===== config.mk =====
export PLATFORM = asap7
export DESIGN_NAME = muller_c_array
export DESIGN_NICKNAME = d
export VERILOG_FILES = /design/src/rtl/muller_c_pkg.sv /design/src/rtl/muller_c_chan.sv /design/src/rtl/muller_c_array.sv
export SDC_FILE = /design/constraint.sdc
export NUM_CORES = 1
export LEC_CHECK = 0
export ABC_AREA = 1
export BUFFER_PORTS_ARGS = -buffer_cell BUFx2_ASAP7_75t_R
export CAP_MARGIN = 20
export CORE_MARGIN = 1
export CORE_UTILIZATION = 51
export CORNER = WC
export DETAILED_ROUTE_END_ITERATION = 10
export GPL_TIMING_DRIVEN = 0
export PLACE_DENSITY = 0.86
export SYNTH_ARGS = -nofsm -noshare
export SYNTH_HDL_FRONTEND = slang
export SYNTH_HIERARCHICAL = 1
export SYNTH_MINIMUM_KEEP_SIZE = 0
export SYNTH_SLANG_ARGS = --single-unit
export TNS_END_PERCENT = 30

===== constraint.sdc =====
# times in ps, capacitances in fF
create_clock -name wb_clk_i -period 260 [get_ports wb_clk_i]
set_clock_uncertainty 10 [all_clocks]
set_input_delay 52 -clock wb_clk_i [delete_from_list [all_inputs] [get_ports wb_clk_i]]
set_output_delay 52 -clock wb_clk_i [all_outputs]
set_load 1 [all_outputs]

===== src/rtl/muller_c_pkg.sv =====
// Shared types and parameter limits for the Muller C-element array.
package muller_c_pkg;

  // Per-channel state; the output is high in ST_HIGH and ST_ARM_LO.
  typedef enum logic [1:0] {
    ST_LOW    = 2'd0,
    ST_ARM_HI = 2'd1,
    ST_HIGH   = 2'd2,
    ST_ARM_LO = 2'd3
  } chan_state_e;

  localparam int unsigned NUM_CH_MIN = 1;
  localparam int unsigned NUM_CH_MAX = 16;
  localparam int unsigned N_IN_MIN   = 2;
  localparam int unsigned N_IN_MAX   = 8;
  localparam int unsigned FILT_MAX   = 15;
  localparam int unsigned FILT_W     = 4;

  // C-element output value implied by a channel state.
  function automatic logic state_is_high(input chan_state_e s);
    return (s == ST_HIGH) || (s == ST_ARM_LO);
  endfunction

endpackage


===== src/rtl/muller_c_chan.sv =====
// Single C-element channel: two-flop input synchronizer, filtered
// LOW/ARM_HI/HIGH/ARM_LO state machine, edge pulses and, when
// MULLER_C_COUNT_EN is defined, a saturating transition counter.
module muller_c_chan
  import muller_c_pkg::*;
#(
  parameter int unsigned N_IN    = 3,
  parameter int unsigned FILT    = 2,
  parameter logic        RST_VAL = 1'b0,
  parameter int unsigned CNT_W   = 16
) (
  input  logic            wb_clk_i,
  input  logic            wb_rst_i,
  input  logic [N_IN-1:0] in_i,
  input  logic            en_i,
  output logic            c_o,
  output logic            rise_o,
  output logic            fall_o
`ifdef MULLER_C_COUNT_EN
  ,
  output logic [CNT_W-1:0] cnt_o
`endif
);

  if (N_IN < N_IN_MIN || N_IN > N_IN_MAX || FILT > FILT_MAX || CNT_W < 1) begin : g_param_err
    $error("muller_c_chan: parameter out of range");
  end

  localparam chan_state_e       RST_STATE = RST_VAL ? ST_HIGH : ST_LOW;
  localparam logic [FILT_W-1:0] FILT_LAST = FILT_W'((FILT == 0) ? 0 : FILT - 1);

  logic [N_IN-1:0]   sync1_q, sync2_q;
  chan_state_e       state_q, state_d;
  logic [FILT_W-1:0] filt_q, filt_d;
  logic              rise_q, rise_d;
  logic              fall_q, fall_d;
  logic              all1, all0;
  logic              c_now, c_next;

  // Two-flop synchronizer on every input bit; keeps running when disabled.
  always_ff @(posedge wb_clk_i) begin
    if (wb_rst_i) begin
      sync1_q <= {N_IN{RST_VAL}};
      sync2_q <= {N_IN{RST_VAL}};
    end else begin
      sync1_q <= in_i;
      sync2_q <= sync1_q;
    end
  end

  assign all1 = &sync2_q;
  assign all0 = ~|sync2_q;

  // Next-state and filter counter; mixed samples never move toward a switch.
  always_comb begin
    state_d = state_q;
    filt_d  = filt_q;
    if (!en_i) begin
      filt_d = '0;
    end else begin
      unique case (state_q)
        ST_LOW: begin
          filt_d = '0;
          if (all1) state_d = (FILT == 0) ? ST_HIGH : ST_ARM_HI;
        end
        ST_ARM_HI: begin
          if (!all1) begin
            state_d = ST_LOW;
            filt_d  = '0;
          end else if (filt_q == FILT_LAST) begin
            state_d = ST_HIGH;
            filt_d  = '0;
          end else begin
            filt_d = filt_q + FILT_W'(1);
          end
        end
        ST_HIGH: begin
          filt_d = '0;
          if (all0) state_d = (FILT == 0) ? ST_LOW : ST_ARM_LO;
        end
        ST_ARM_LO: begin
          if (!all0) begin
            state_d = ST_HIGH;
            filt_d  = '0;
          end else if (filt_q == FILT_LAST) begin
            state_d = ST_LOW;
            filt_d  = '0;
          end else begin
            filt_d = filt_q + FILT_W'(1);
          end
        end
        default: begin
          state_d = RST_STATE;
          filt_d  = '0;
        end
      endcase
    end
  end

  // Pulses are registered alongside the state so they line up with c_o.
  always_comb begin
    c_now  = state_is_high(state_q);
    c_next = state_is_high(state_d);
    rise_d = c_next & ~c_now;
    fall_d = c_now & ~c_next;
  end

  // State, filter and pulse registers; reset aborts any pending transition.
  always_ff @(posedge wb_clk_i) begin
    if (wb_rst_i) begin
      state_q <= RST_STATE;
      filt_q  <= '0;
      rise_q  <= 1'b0;
      fall_q  <= 1'b0;
    end else begin
      state_q <= state_d;
      filt_q  <= filt_d;
      rise_q  <= rise_d;
      fall_q  <= fall_d;
    end
  end

  assign c_o    = state_is_high(state_q);
  assign rise_o = rise_q;
  assign fall_o = fall_q;

`ifdef MULLER_C_COUNT_EN
  logic [CNT_W-1:0] cnt_q, cnt_d;

  // Saturating count of reported transitions.
  always_comb begin
    cnt_d = cnt_q;
    if ((rise_d || fall_d) && (cnt_q != '1)) cnt_d = cnt_q + CNT_W'(1);
  end

  // Transition counter register.
  always_ff @(posedge wb_clk_i) begin
    if (wb_rst_i) cnt_q <= '0;
    else          cnt_q <= cnt_d;
  end

  assign cnt_o = cnt_q;
`endif

endmodule


===== src/rtl/muller_c_array.sv =====
// Array of NUM_CH independent filtered Muller C-elements.
// Optional feature: MULLER_C_COUNT_EN adds per-channel transition
// counters and the cnt_o port.
module muller_c_array
  import muller_c_pkg::*;
#(
  parameter int unsigned NUM_CH  = 4,
  parameter int unsigned N_IN    = 3,
  parameter int unsigned FILT    = 2,
  parameter logic        RST_VAL = 1'b0,
  parameter int unsigned CNT_W   = 16
) (
  input  logic                   wb_clk_i,
  input  logic                   wb_rst_i,
  input  logic [NUM_CH*N_IN-1:0] in_i,
  input  logic [NUM_CH-1:0]      en_i,
  output logic [NUM_CH-1:0]      c_o,
  output logic [NUM_CH-1:0]      rise_o,
  output logic [NUM_CH-1:0]      fall_o,
  output logic                   all_hi_o
`ifdef MULLER_C_COUNT_EN
  ,
  output logic [NUM_CH*CNT_W-1:0] cnt_o
`endif
);

  if (NUM_CH < NUM_CH_MIN || NUM_CH > NUM_CH_MAX) begin : g_param_err
    $error("muller_c_array: NUM_CH out of range");
  end

  for (genvar c = 0; c < NUM_CH; c++) begin : g_ch
    muller_c_chan #(
      .N_IN    (N_IN),
      .FILT    (FILT),
      .RST_VAL (RST_VAL),
      .CNT_W   (CNT_W)
    ) u_chan (
      .wb_clk_i (wb_clk_i),
      .wb_rst_i (wb_rst_i),
      .in_i     (in_i[c*N_IN +: N_IN]),
      .en_i     (en_i[c]),
      .c_o      (c_o[c]),
      .rise_o   (rise_o[c]),
      .fall_o   (fall_o[c])
`ifdef MULLER_C_COUNT_EN
      ,
      .cnt_o    (cnt_o[c*CNT_W +: CNT_W])
`endif
    );
  end

  assign all_hi_o = &c_o;

endmodule


==> metrics.txt, run 1 <==
H-tree Lvls 2; Tightest Pin Transition between 90 and 100 ps; n_diodes 0; Pre-Repair DR Iteration Count 4; crit path from g_ch[0].u_chan/state_q[1]; Num CTS Buffers 5; clock-pin slew on the worst setup and hold paths ~73 ps; fmax 2840 MHz; RD Place Congestion roughly 0.53; gr ovfl total 0; Synthesized Nets 301; crit start category register; # IOs 31; crit path buf inv count 2; HP Class primary input to register; final worst setup slack -92.4 ps; DIE AREA 117 µm²; clock network fraction of design power 24.5%; min cycle time layout 352 ps; share of cells above drive strength 1 38.9%; core area 75.6 µm²; worst relative slew slack 70.7%; Ys Warns 36; # port buffers 29; routed length per instance around 1.4 µm; outcome finished, violations left; Final Util roughly 65%; RSZ-0062 raised after global routing yes; register area share after synthesis 41.3%; Sw Ratio about a quarter; CTS max path bufs 2; largest net degree at the start of global routing 17; combinational power share 9.1%; first-pass GRT wire length 991 µm; Crit Reg-Reg Startpoint g_ch[1].u_chan/state_q[1]; synth-to-layout area growth 23.7%; Initial DRC Count 5; internal power ~230 µW; CP cell instances INVx6 > NAND2x2 > NOR2x2 > BUFx3; critical path required time 198 ps; post-synthesis cell count 283; clock sink total 56; Final Power 309 µW; Post-Place Setup Slack -54.2 ps; hold depth 4; # DRC 0; DP Wirelength 425 µm; Pwr per Cell Area approximately 6300 mW/mm²; Critical Path Fanout Max 3; peak supply drop approximately 2.2 mV; Largest delay share family, worst path flip-flops; final worst path period share 136%; Reg power frac 66.4%; Psw 74.4 µW; Max Slew Vio Count 0; Cell Area, Synth 39.6 µm²; Slowest-stage cell, CP DFFHQNx2; #FFs+latches synth 56; WS Path Type register to output pin; CP Depth 4; Layout Cells excl Fill 432; nets@finish 386; Clk Tree Root Cell BUFx2; crit path capture all_hi_o; max-cap viol count 0; r2r setup slk -87 ps; Starting Density 52.4%; placed cell count 376; CP peak stage delay between 100 and 150 ps; vias in the first global route 2439; Skew-Pair Late Insertion Delay 86 ps; violated checks negative setup slack; Total GRT Usage 6.75%; length in cells of the worst reg-to-reg path 7; DR vias 2415; count of final hold-check violations 0; Crit. End Element output pin; die width around 11 µm; Antenna Nets Post-Route 0; DR vias/cell 5.59; DRT Wirelength just under 600 µm; CTS tree done; height of the die 10.8 µm; endpoints failing setup 45; Synth cell types 20; Critical Path AT 290 ps; Static Leak 0.659 µW; FF-to-FF End g_ch[1].u_chan/filt_q[0]; FP Rows 32; synthesized area per cell about 0.14 µm²; Fill cells 351
==> placed cells by master (no fill, tap or decap) <==
| master | instances |
|---|---|
| BUFx3 | 12 |
| XNOR2x2 | 4 |
| NOR3x1 | 36 |
| OAI21x1 | 20 |
| NAND3x1 | 4 |
| BUFx6f | 10 |
| NAND2x1 | 28 |
| BUFx12f | 1 |
| BUFx2 | 64 |
| INVx2 | 4 |
| AND4x2 | 4 |
| INVx1 | 36 |
| DFFHQNx1 | 52 |
| AOI21x1 | 8 |
| INVx3 | 2 |
| INVx6 | 4 |
| DFFHQNx2 | 4 |
| OR2x2 | 4 |
| NOR2x2 | 8 |
| AO21x1 | 4 |
| AND2x2 | 12 |
| AND2x4 | 4 |
| OR3x1 | 8 |
| NOR2x1 | 29 |
| NAND2x2 | 6 |
==> cells by family (layout without fill, tap and decap cells) <==
kind of cell	count (synthesis)	count (layout)	synth area share (%)
buffers and inverters	48	133	6.48
xor gates and xnor gates	4	4	1.62
AOI/OAI and AO/OA	32	32	9.14
and+or+nand+nor	143	143	41.5
DFF	56	56	41.3
==> metrics by stage <==
stage	hold slack (ps)	setup TNS, ps	instance area [µm²]
after floorplan	53.0	-957	39.6
after global placement	61.6	-1371	43.6
after detailed placement	62.1	-1428	43.6
after CTS	0.0417	-2644	48.2
after global routing	0.821	-3168	49.0
final	7.04	-2694	49.0
==> how the worst min path moves through the flow <==
stage | slack, ps | endpoint | start
after floorplan | 53 | g_ch[0].u_chan/sync1_q[0] | in_i[0]
after global placement | 62 | g_ch[2].u_chan/sync2_q[0] | g_ch[2].u_chan/sync1_q[0]
after detailed placement | 62 | g_ch[0].u_chan/sync2_q[0] | g_ch[0].u_chan/sync1_q[0]
after CTS | 0.04 | g_ch[0].u_chan/state_q[0] | en_i[0]
after global routing | 0.8 | g_ch[3].u_chan/state_q[0] | en_i[3]
final | 7 | g_ch[3].u_chan/state_q[0] | en_i[3]
==> cell type report <==
cell class | instances | area [µm²] | share of cell area, %
Multi-Input combinational cell | 179 | 20.8 | 42.6
Sequential cell | 56 | 16.4 | 33.5
Inverter | 44 | 2.27 | 4.65
Buffer | 4 | 0.292 | 0.596
Timing Repair Buffer | 78 | 6.78 | 13.8
Clock inverter | 2 | 0.146 | 0.298
Tap cell | 64 | 1.87 | 3.81
Clock buffer | 5 | 0.365 | 0.744
==> sequential cells by signal, indices dropped and copies added, names as in the netlist <==
register             cells
g_ch.u_chan/state_q      8
g_ch.u_chan/sync2_q     12
g_ch.u_chan/rise_o       4
g_ch.u_chan/filt_q      16
g_ch.u_chan/sync1_q     12
g_ch.u_chan/fall_o       4
==> synth_stat cells (all sizes together) <==
cell	count	area [µm²]
OR2	4	0.350
DFFHQN	56	16.3
AND4	4	0.467
NAND2	34	3.32
OR3	8	0.700
OAI21	20	2.33
BUF	4	0.292
NAND3	4	0.642
AO21	4	0.350
INV	44	2.27
NOR2	37	3.53
AND2	16	1.63
AOI21	8	0.933
XNOR2	4	0.642
NOR3	36	5.77
==> layer usage <==
metal	part of all wire, %	wire length, µm	GRT usage, %
M3	52	306	14.5
M7	0	0	0
M4	7.3	43	2.46
M6	0	0	0
M5	3.5	21	2.26
M2	37	220	13.5
==> power groups by stage <==
stage	Sequential [µW]	Combinational [µW]	Clock [µW]
5_1_grt	206	29.5	82.5
6_report	205	28.1	75.6
2_1_floorplan	213	16.3	0
3_5_place_dp	213	21.5	0
4_1_cts	205	27.1	78.0
3_3_place_gp	213	21.2	0
==> timing repair <==
action / in CTS / in global routing
setup buffers: 14 / 4
endpoints found under the hold margin: 33 / 5
endpoints found under the setup margin: 45 / 45
gates resized for setup: 31 / 7
hold buffers: 28 / 3
pin swaps: 6 / 9
==> worst min-delay path: stages <==
cell	delay, ps
BUFx2	19
BUFx2	28
OR3x1	25
OAI21x1	11
No activity file was read; power rests on OpenSTA's default activity.
==> run 2, diff against run 1 <==
- HOLD_SLACK_MARGIN: not set -> 2.0
- SETUP_SLACK_MARGIN: not set -> 2.0
- clock period: 260 -> 280 ps (I/O delays scaled with it)
==> run 2 against run 1 <==
The flow still finishes with violations (negative setup slack). Final cell count is the same. Worst hold slack gained 2.0 ps. Die area unchanged. Largest cell class unchanged. Worst setup slack improved by 15 ps. Routed wire length rose by 2.5%. Register-to-register slack better by 19 ps. Combinational power shrank 7%. Largest power group unchanged. First-iteration DRC count increased to 3.2 times the previous value.
==> metrics.txt, run 2 (synthesis results as in run 1) <==
vias in the first global route 2470; Critical Path Fanout Max 3; DIE AREA 117 µm²; Num CTS Buffers 5; max reg flops 16; M2 wire length about 220 µm; DP Wirelength 425 µm; Slowest-stage cell, CP DFFHQNx2; CP peak stage delay 125 ps; routed length per instance between 1 and 1.5 µm; Initial DRC Count 16; Biggest register g_ch.u_chan/filt_q; largest registers g_ch.u_chan/filt_q: 16 flops, g_ch.u_chan/sync1_q: 12 flops, g_ch.u_chan/sync2_q: 12 flops; # IOs 31; # DRC 0; max layer used M5; Skew-Pair Late Insertion Delay roughly 86 ps; # port buffers 29; Total GRT Usage 6.88%; DR vias 2495; Antenna Nets Post-Route 0; commonest cells after routing, fill and taps aside 62 x BUFx2, 52 x DFFHQNx1, 36 x INVx1, 36 x NOR3x1, 30 x NOR2x1; Pre-Repair DR Iteration Count 3; outcome finished, violations left; tightest hold margin 9.07 ps; Clk Tree Root Cell BUFx2; fmax between 2000 and 3000 MHz; height of the die approximately 11 µm; DR vias/cell 5.78; clock sink total 56; post-route cell area just under 50 µm²; crit path from g_ch[0].u_chan/state_q[1]; M4 WL post-DR 45 µm; setup TNS -1962 ps; largest net degree at the start of global routing 17; CP cell instances INVx6 > NAND2x2 > NOR2x2 > BUFx3; final worst setup slack -77.9 ps; count of final hold-check violations 0; r2r setup slk -68 ps; Static Leak between 0.6 and 0.7 µW; crit path capture all_hi_o; routed wl M3 approximately 310 µm; n_diodes 0; nets@finish 386; FP Rows 32; Crit Reg-Reg Startpoint g_ch[2].u_chan/state_q[1]; H-tree Lvls 2; die width 10.8 µm; endpoints failing setup 45; DP Area 43.6 µm²; clock-pin slew on the worst setup and hold paths roughly 73 ps; RSZ-0062 raised after global routing yes; crit start category register; synth-to-layout area growth 24.2%; DRT Wirelength 607 µm; share of cells above drive strength 1 slightly below 40%; HP Class primary input to register; max-cap viol count 0; gr ovfl total 0; first-pass GRT wire length 1010 µm; CTS max path bufs 2; Pwr per Cell Area 5840 mW/mm²; CTS tree done; critical path required time 214 ps; RD Place Congestion 0.528; violated checks negative setup slack; worst hold start en_i[0]; Starting Density 52.4%; Crit. End Element output pin; commonest non-fill, non-tap cell in the layout BUFx2; Final Power around 290 µW; Critical Path AT 292 ps; Final Util 65.0%; peak supply drop about 1.9 mV; worst relative slew slack between 70% and 80%; WS Path Type register to output pin; min cycle time layout approximately 360 ps; core area around 76 µm²; FF-to-FF End g_ch[2].u_chan/filt_q[2]; final worst path period share 128%; Tightest Pin Transition 94.1 ps; Max Slew Vio Count 0; length in cells of the worst reg-to-reg path 7
## run 2: changes by cell type in the layout (fill, tap and decap cells not counted)
cell    delta
BUFx2      -2
NOR2x1     +1
NOR2x2     -1
BUFx3      -2
BUFx6f     +4
## run 2: final cells by class
cell class | count | area [µm²]
multi-input combinational | 179 | 20.8
clock buffer | 5 | 0.365
sequential | 56 | 16.4
inverter | 44 | 2.27
tap | 64 | 1.87
buffer | 4 | 0.292
clock inverter | 2 | 0.146
fill | 343 | 26.4
timing repair buffer | 78 | 7.04
## run 2: worst min-delay path by stage
stage	end	cells past startpoint
after floorplan	g_ch[0].u_chan/sync1_q[0]	1
after global placement	g_ch[2].u_chan/sync2_q[0]	1
after detailed placement	g_ch[0].u_chan/sync2_q[0]	1
after CTS	g_ch[3].u_chan/sync1_q[0]	3
after global routing	g_ch[1].u_chan/state_q[1]	3
final	g_ch[0].u_chan/state_q[0]	4
## run 2: per-layer routing
layer	up-vias	global-route usage (%)
M1	1057	-
M2	1308	13.5
M3	104	15.1
M4	26	2.42
M5	0	2.30
M6	0	0
M7	-	0
## run 2: per-stage QoR
step / cells / setup slack [ps]
finish: 432 / -77.9
global route: 432 / -93.1
detailed placement: 376 / -34.2
CTS: 424 / -78.0
global placement: 376 / -30.9
floorplan: 283 / -16.3
## run 2: critical path: cells and delay by family, from the launching register on
| family | cells | cell delay, ps |
|---|---|---|
| buf+inv | 2 | 47 |
| flops | 1 | 125 |
| simple gates | 2 | 32 |
## run 2: power breakdown
group	internal, µW	switching, µW	leakage, µW
clock network	17.1	53.5	0.00684
registers	188	2.28	0.149
logic	11.8	13.8	0.518
total	217	69.5	0.674
## run 2: timing repair
| action | in CTS | in global routing |
|---|---|---|
| pin swaps | 13 | 11 |
| gates resized for setup | 33 | 7 |
| setup buffers | 19 | 1 |
| hold buffers | 22 | 7 |
| endpoints found under the hold margin | 33 | 7 |
| endpoints found under the setup margin | 45 | 45 |
==> run 3, diff against run 2 <==
--- a/config.mk
+++ b/config.mk
@@ -16,3 +16,3 @@
 export HOLD_SLACK_MARGIN = 2.0
-export PLACE_DENSITY = 0.86
+export PLACE_DENSITY = 0.83
 export SETUP_SLACK_MARGIN = 2.0
==> constraint.sdc (replaced) <==
# times in ps, capacitances in fF
create_clock -name wb_clk_i -period 409 [get_ports wb_clk_i]
set_clock_uncertainty 10 [all_clocks]
set_input_delay 81.8 -clock wb_clk_i [delete_from_list [all_inputs] [get_ports wb_clk_i]]
set_output_delay 81.8 -clock wb_clk_i [all_outputs]
set_load 10 [all_outputs]
==> run 3 against run 2 <==
The flow now finishes without violations. Clock power is 0.8% higher. Combinational power down 41%. Flip-flop and latch count is the same. Critical endpoint unchanged. Utilization shrank 3.5 points. Clock-buffer cell count is 2 higher. Critical path depth stayed put. Die area did not move. Total power shrank 24%. Worst setup slack improved by 91 ps. Final area decreased by 5.5%. Non-clock buffer count is 24 lower. Via count fell by 7.7%.
==> metrics.txt, run 3 (synthesis results as in run 1) <==
outcome finished, final reports clean; n_diodes 0; FP Rows 32; peak supply drop 1.59 mV; Critical Path Fanout Max 5; vias in the first global route roughly 2300; count of final hold-check violations 0; Critical Path AT between 300 and 400 ps; length in cells of the worst reg-to-reg path 6; worst relative slew slack 71.6%; first-pass GRT wire length 910 µm; Slowest-stage cell, CP DFFHQNx2; commonest cells after routing, fill and taps aside 63 x BUFx2, 52 x DFFHQNx1, 36 x INVx1, 36 x NOR3x1, 32 x NOR2x1; Final Power 217 µW; gr ovfl total 0; DRT Wirelength 521 µm; Initial DRC Count 29; worst hold start en_i[0]; final worst setup slack 12.7 ps; r2r setup slk 63 ps; Clk Tree Root Cell BUFx2; Tightest Pin Transition 90.8 ps; # port buffers 29; Hold Crit Endpoint g_ch[0].u_chan/state_q[0]; WS Path Type register to output pin; fmax 2520 MHz; H-tree Lvls 2; Crit. End Element output pin; clock-pin slew on the worst setup and hold paths 77 ps; RSZ-0062 raised after global routing yes; HP Class primary input to register; DIE AREA 117 µm²; RD Place Congestion ~0.54; DP Area 43.6 µm²; endpoints failing setup 0; DP Wirelength 421 µm; largest net degree at the start of global routing 18; height of the die 10.8 µm; share of cells above drive strength 1 between 30 and 40%; synth-to-layout area growth 17.5%; Fill cells 376; crit start category register; Starting Density 52.4%; critical path required time 317 ps; Static Leak 0.570 µW; hold depth 3; max-cap viol count 0; min cycle time layout between 300 and 400 ps; Pre-Repair DR Iteration Count 2; Crit Reg-Reg Startpoint g_ch[3].u_chan/state_q[1]; Skew-Pair Late Insertion Delay roughly 88 ps; CTS max path bufs 2; CP peak stage delay 125 ps; CP cell instances INVx6 > NAND2x2 > NOR2x2 > BUFx6f; Num CTS Buffers 5; FF-to-FF End g_ch[3].u_chan/filt_q[1]; nets@finish 362; Post-Place Setup Slack 69.3 ps; die width 10.8 µm; Max Slew Vio Count 0; DR vias 2304; post-route cell area ~46 µm²; Pwr per Cell Area about 4700 mW/mm²; # DRC 0; max reg flops 16; CTS tree done; commonest non-fill, non-tap cell in the layout BUFx2; Antenna Nets Post-Route 0; DR vias/cell 5.63; Total GRT Usage 6.06%; core area about 76 µm²; tightest hold margin 9.93 ps; final worst path period share a little over nine tenths; # IOs 31; largest registers g_ch.u_chan/filt_q: 16 flops, g_ch.u_chan/sync1_q: 12 flops, g_ch.u_chan/sync2_q: 12 flops; clock sink total 56; routed length per instance 1.27 µm; Biggest register g_ch.u_chan/filt_q
==> run 3: worst max-delay path: cells and delay by family (launching register included) <==
family,cells,cell delay (ps)
buffers and inverters,2,57
AND/OR/NAND/NOR,2,33
flip-flops,1,125
==> run 3: layer usage <==
layer	global-route usage, %	routed length [µm]	vias to the layer above
M7	0	0	-
M6	0	0	0
M5	2.04	18	0
M4	2.32	37	18
M3	12.8	259	75
M2	12.3	206	1201
M1	-	-	1010
==> run 3: how the worst max path moves through the flow <==
stage,startpoint,endpoint,slack [ps]
after CTS,g_ch[2].u_chan/state_q[1],all_hi_o,3
final,g_ch[2].u_chan/state_q[1],all_hi_o,13
after detailed placement,g_ch[2].u_chan/state_q[1],all_hi_o,69
after global routing,g_ch[2].u_chan/state_q[1],all_hi_o,-2
after global placement,g_ch[3].u_chan/state_q[1],all_hi_o,71
after floorplan,g_ch[1].u_chan/state_q[1],g_ch[1].u_chan/filt_q[3],84
==> run 3: timing repair <==
action | 4_1_cts | 5_1_grt
hold buffers | 13 | 0
endpoints found under the hold margin | 23 | 0
pin swaps | 0 | 2
gates resized for setup | 7 | 0
setup endpoints to repair | 5 | 2
setup buffers | 5 | 7
==> run 3: metrics by stage <==
step	util (%)	instances	setup TNS, ps
finish	61.5	409	0
global route	61.5	409	-2.39
CTS	60.8	402	0
detailed placement	57.6	376	0
global placement	57.6	376	0
floorplan	-	283	0
==> run 3: report_power, final <==
part | leakage (µW) | internal [µW] | total, µW | switching (µW)
Clock | 0.0173 | 32.5 | 71.2 | 38.7
Combinational | 0.404 | 6.40 | 15.5 | 8.71
Sequential | 0.149 | 129 | 130 | 1.54
Total | 0.570 | 168 | 217 | 49.0
==> run 3: area by class of cell <==
type	instances	area (µm²)	area share, %
Tap cell	64	1.87	4.02
Multi-Input combinational cell	179	20.7	44.5
Clock buffer	7	0.875	1.88
Buffer	4	0.292	0.627
Sequential cell	56	16.4	35.3
Timing Repair Buffer	54	4.01	8.63
Inverter	44	2.27	4.89
Clock inverter	1	0.102	0.220
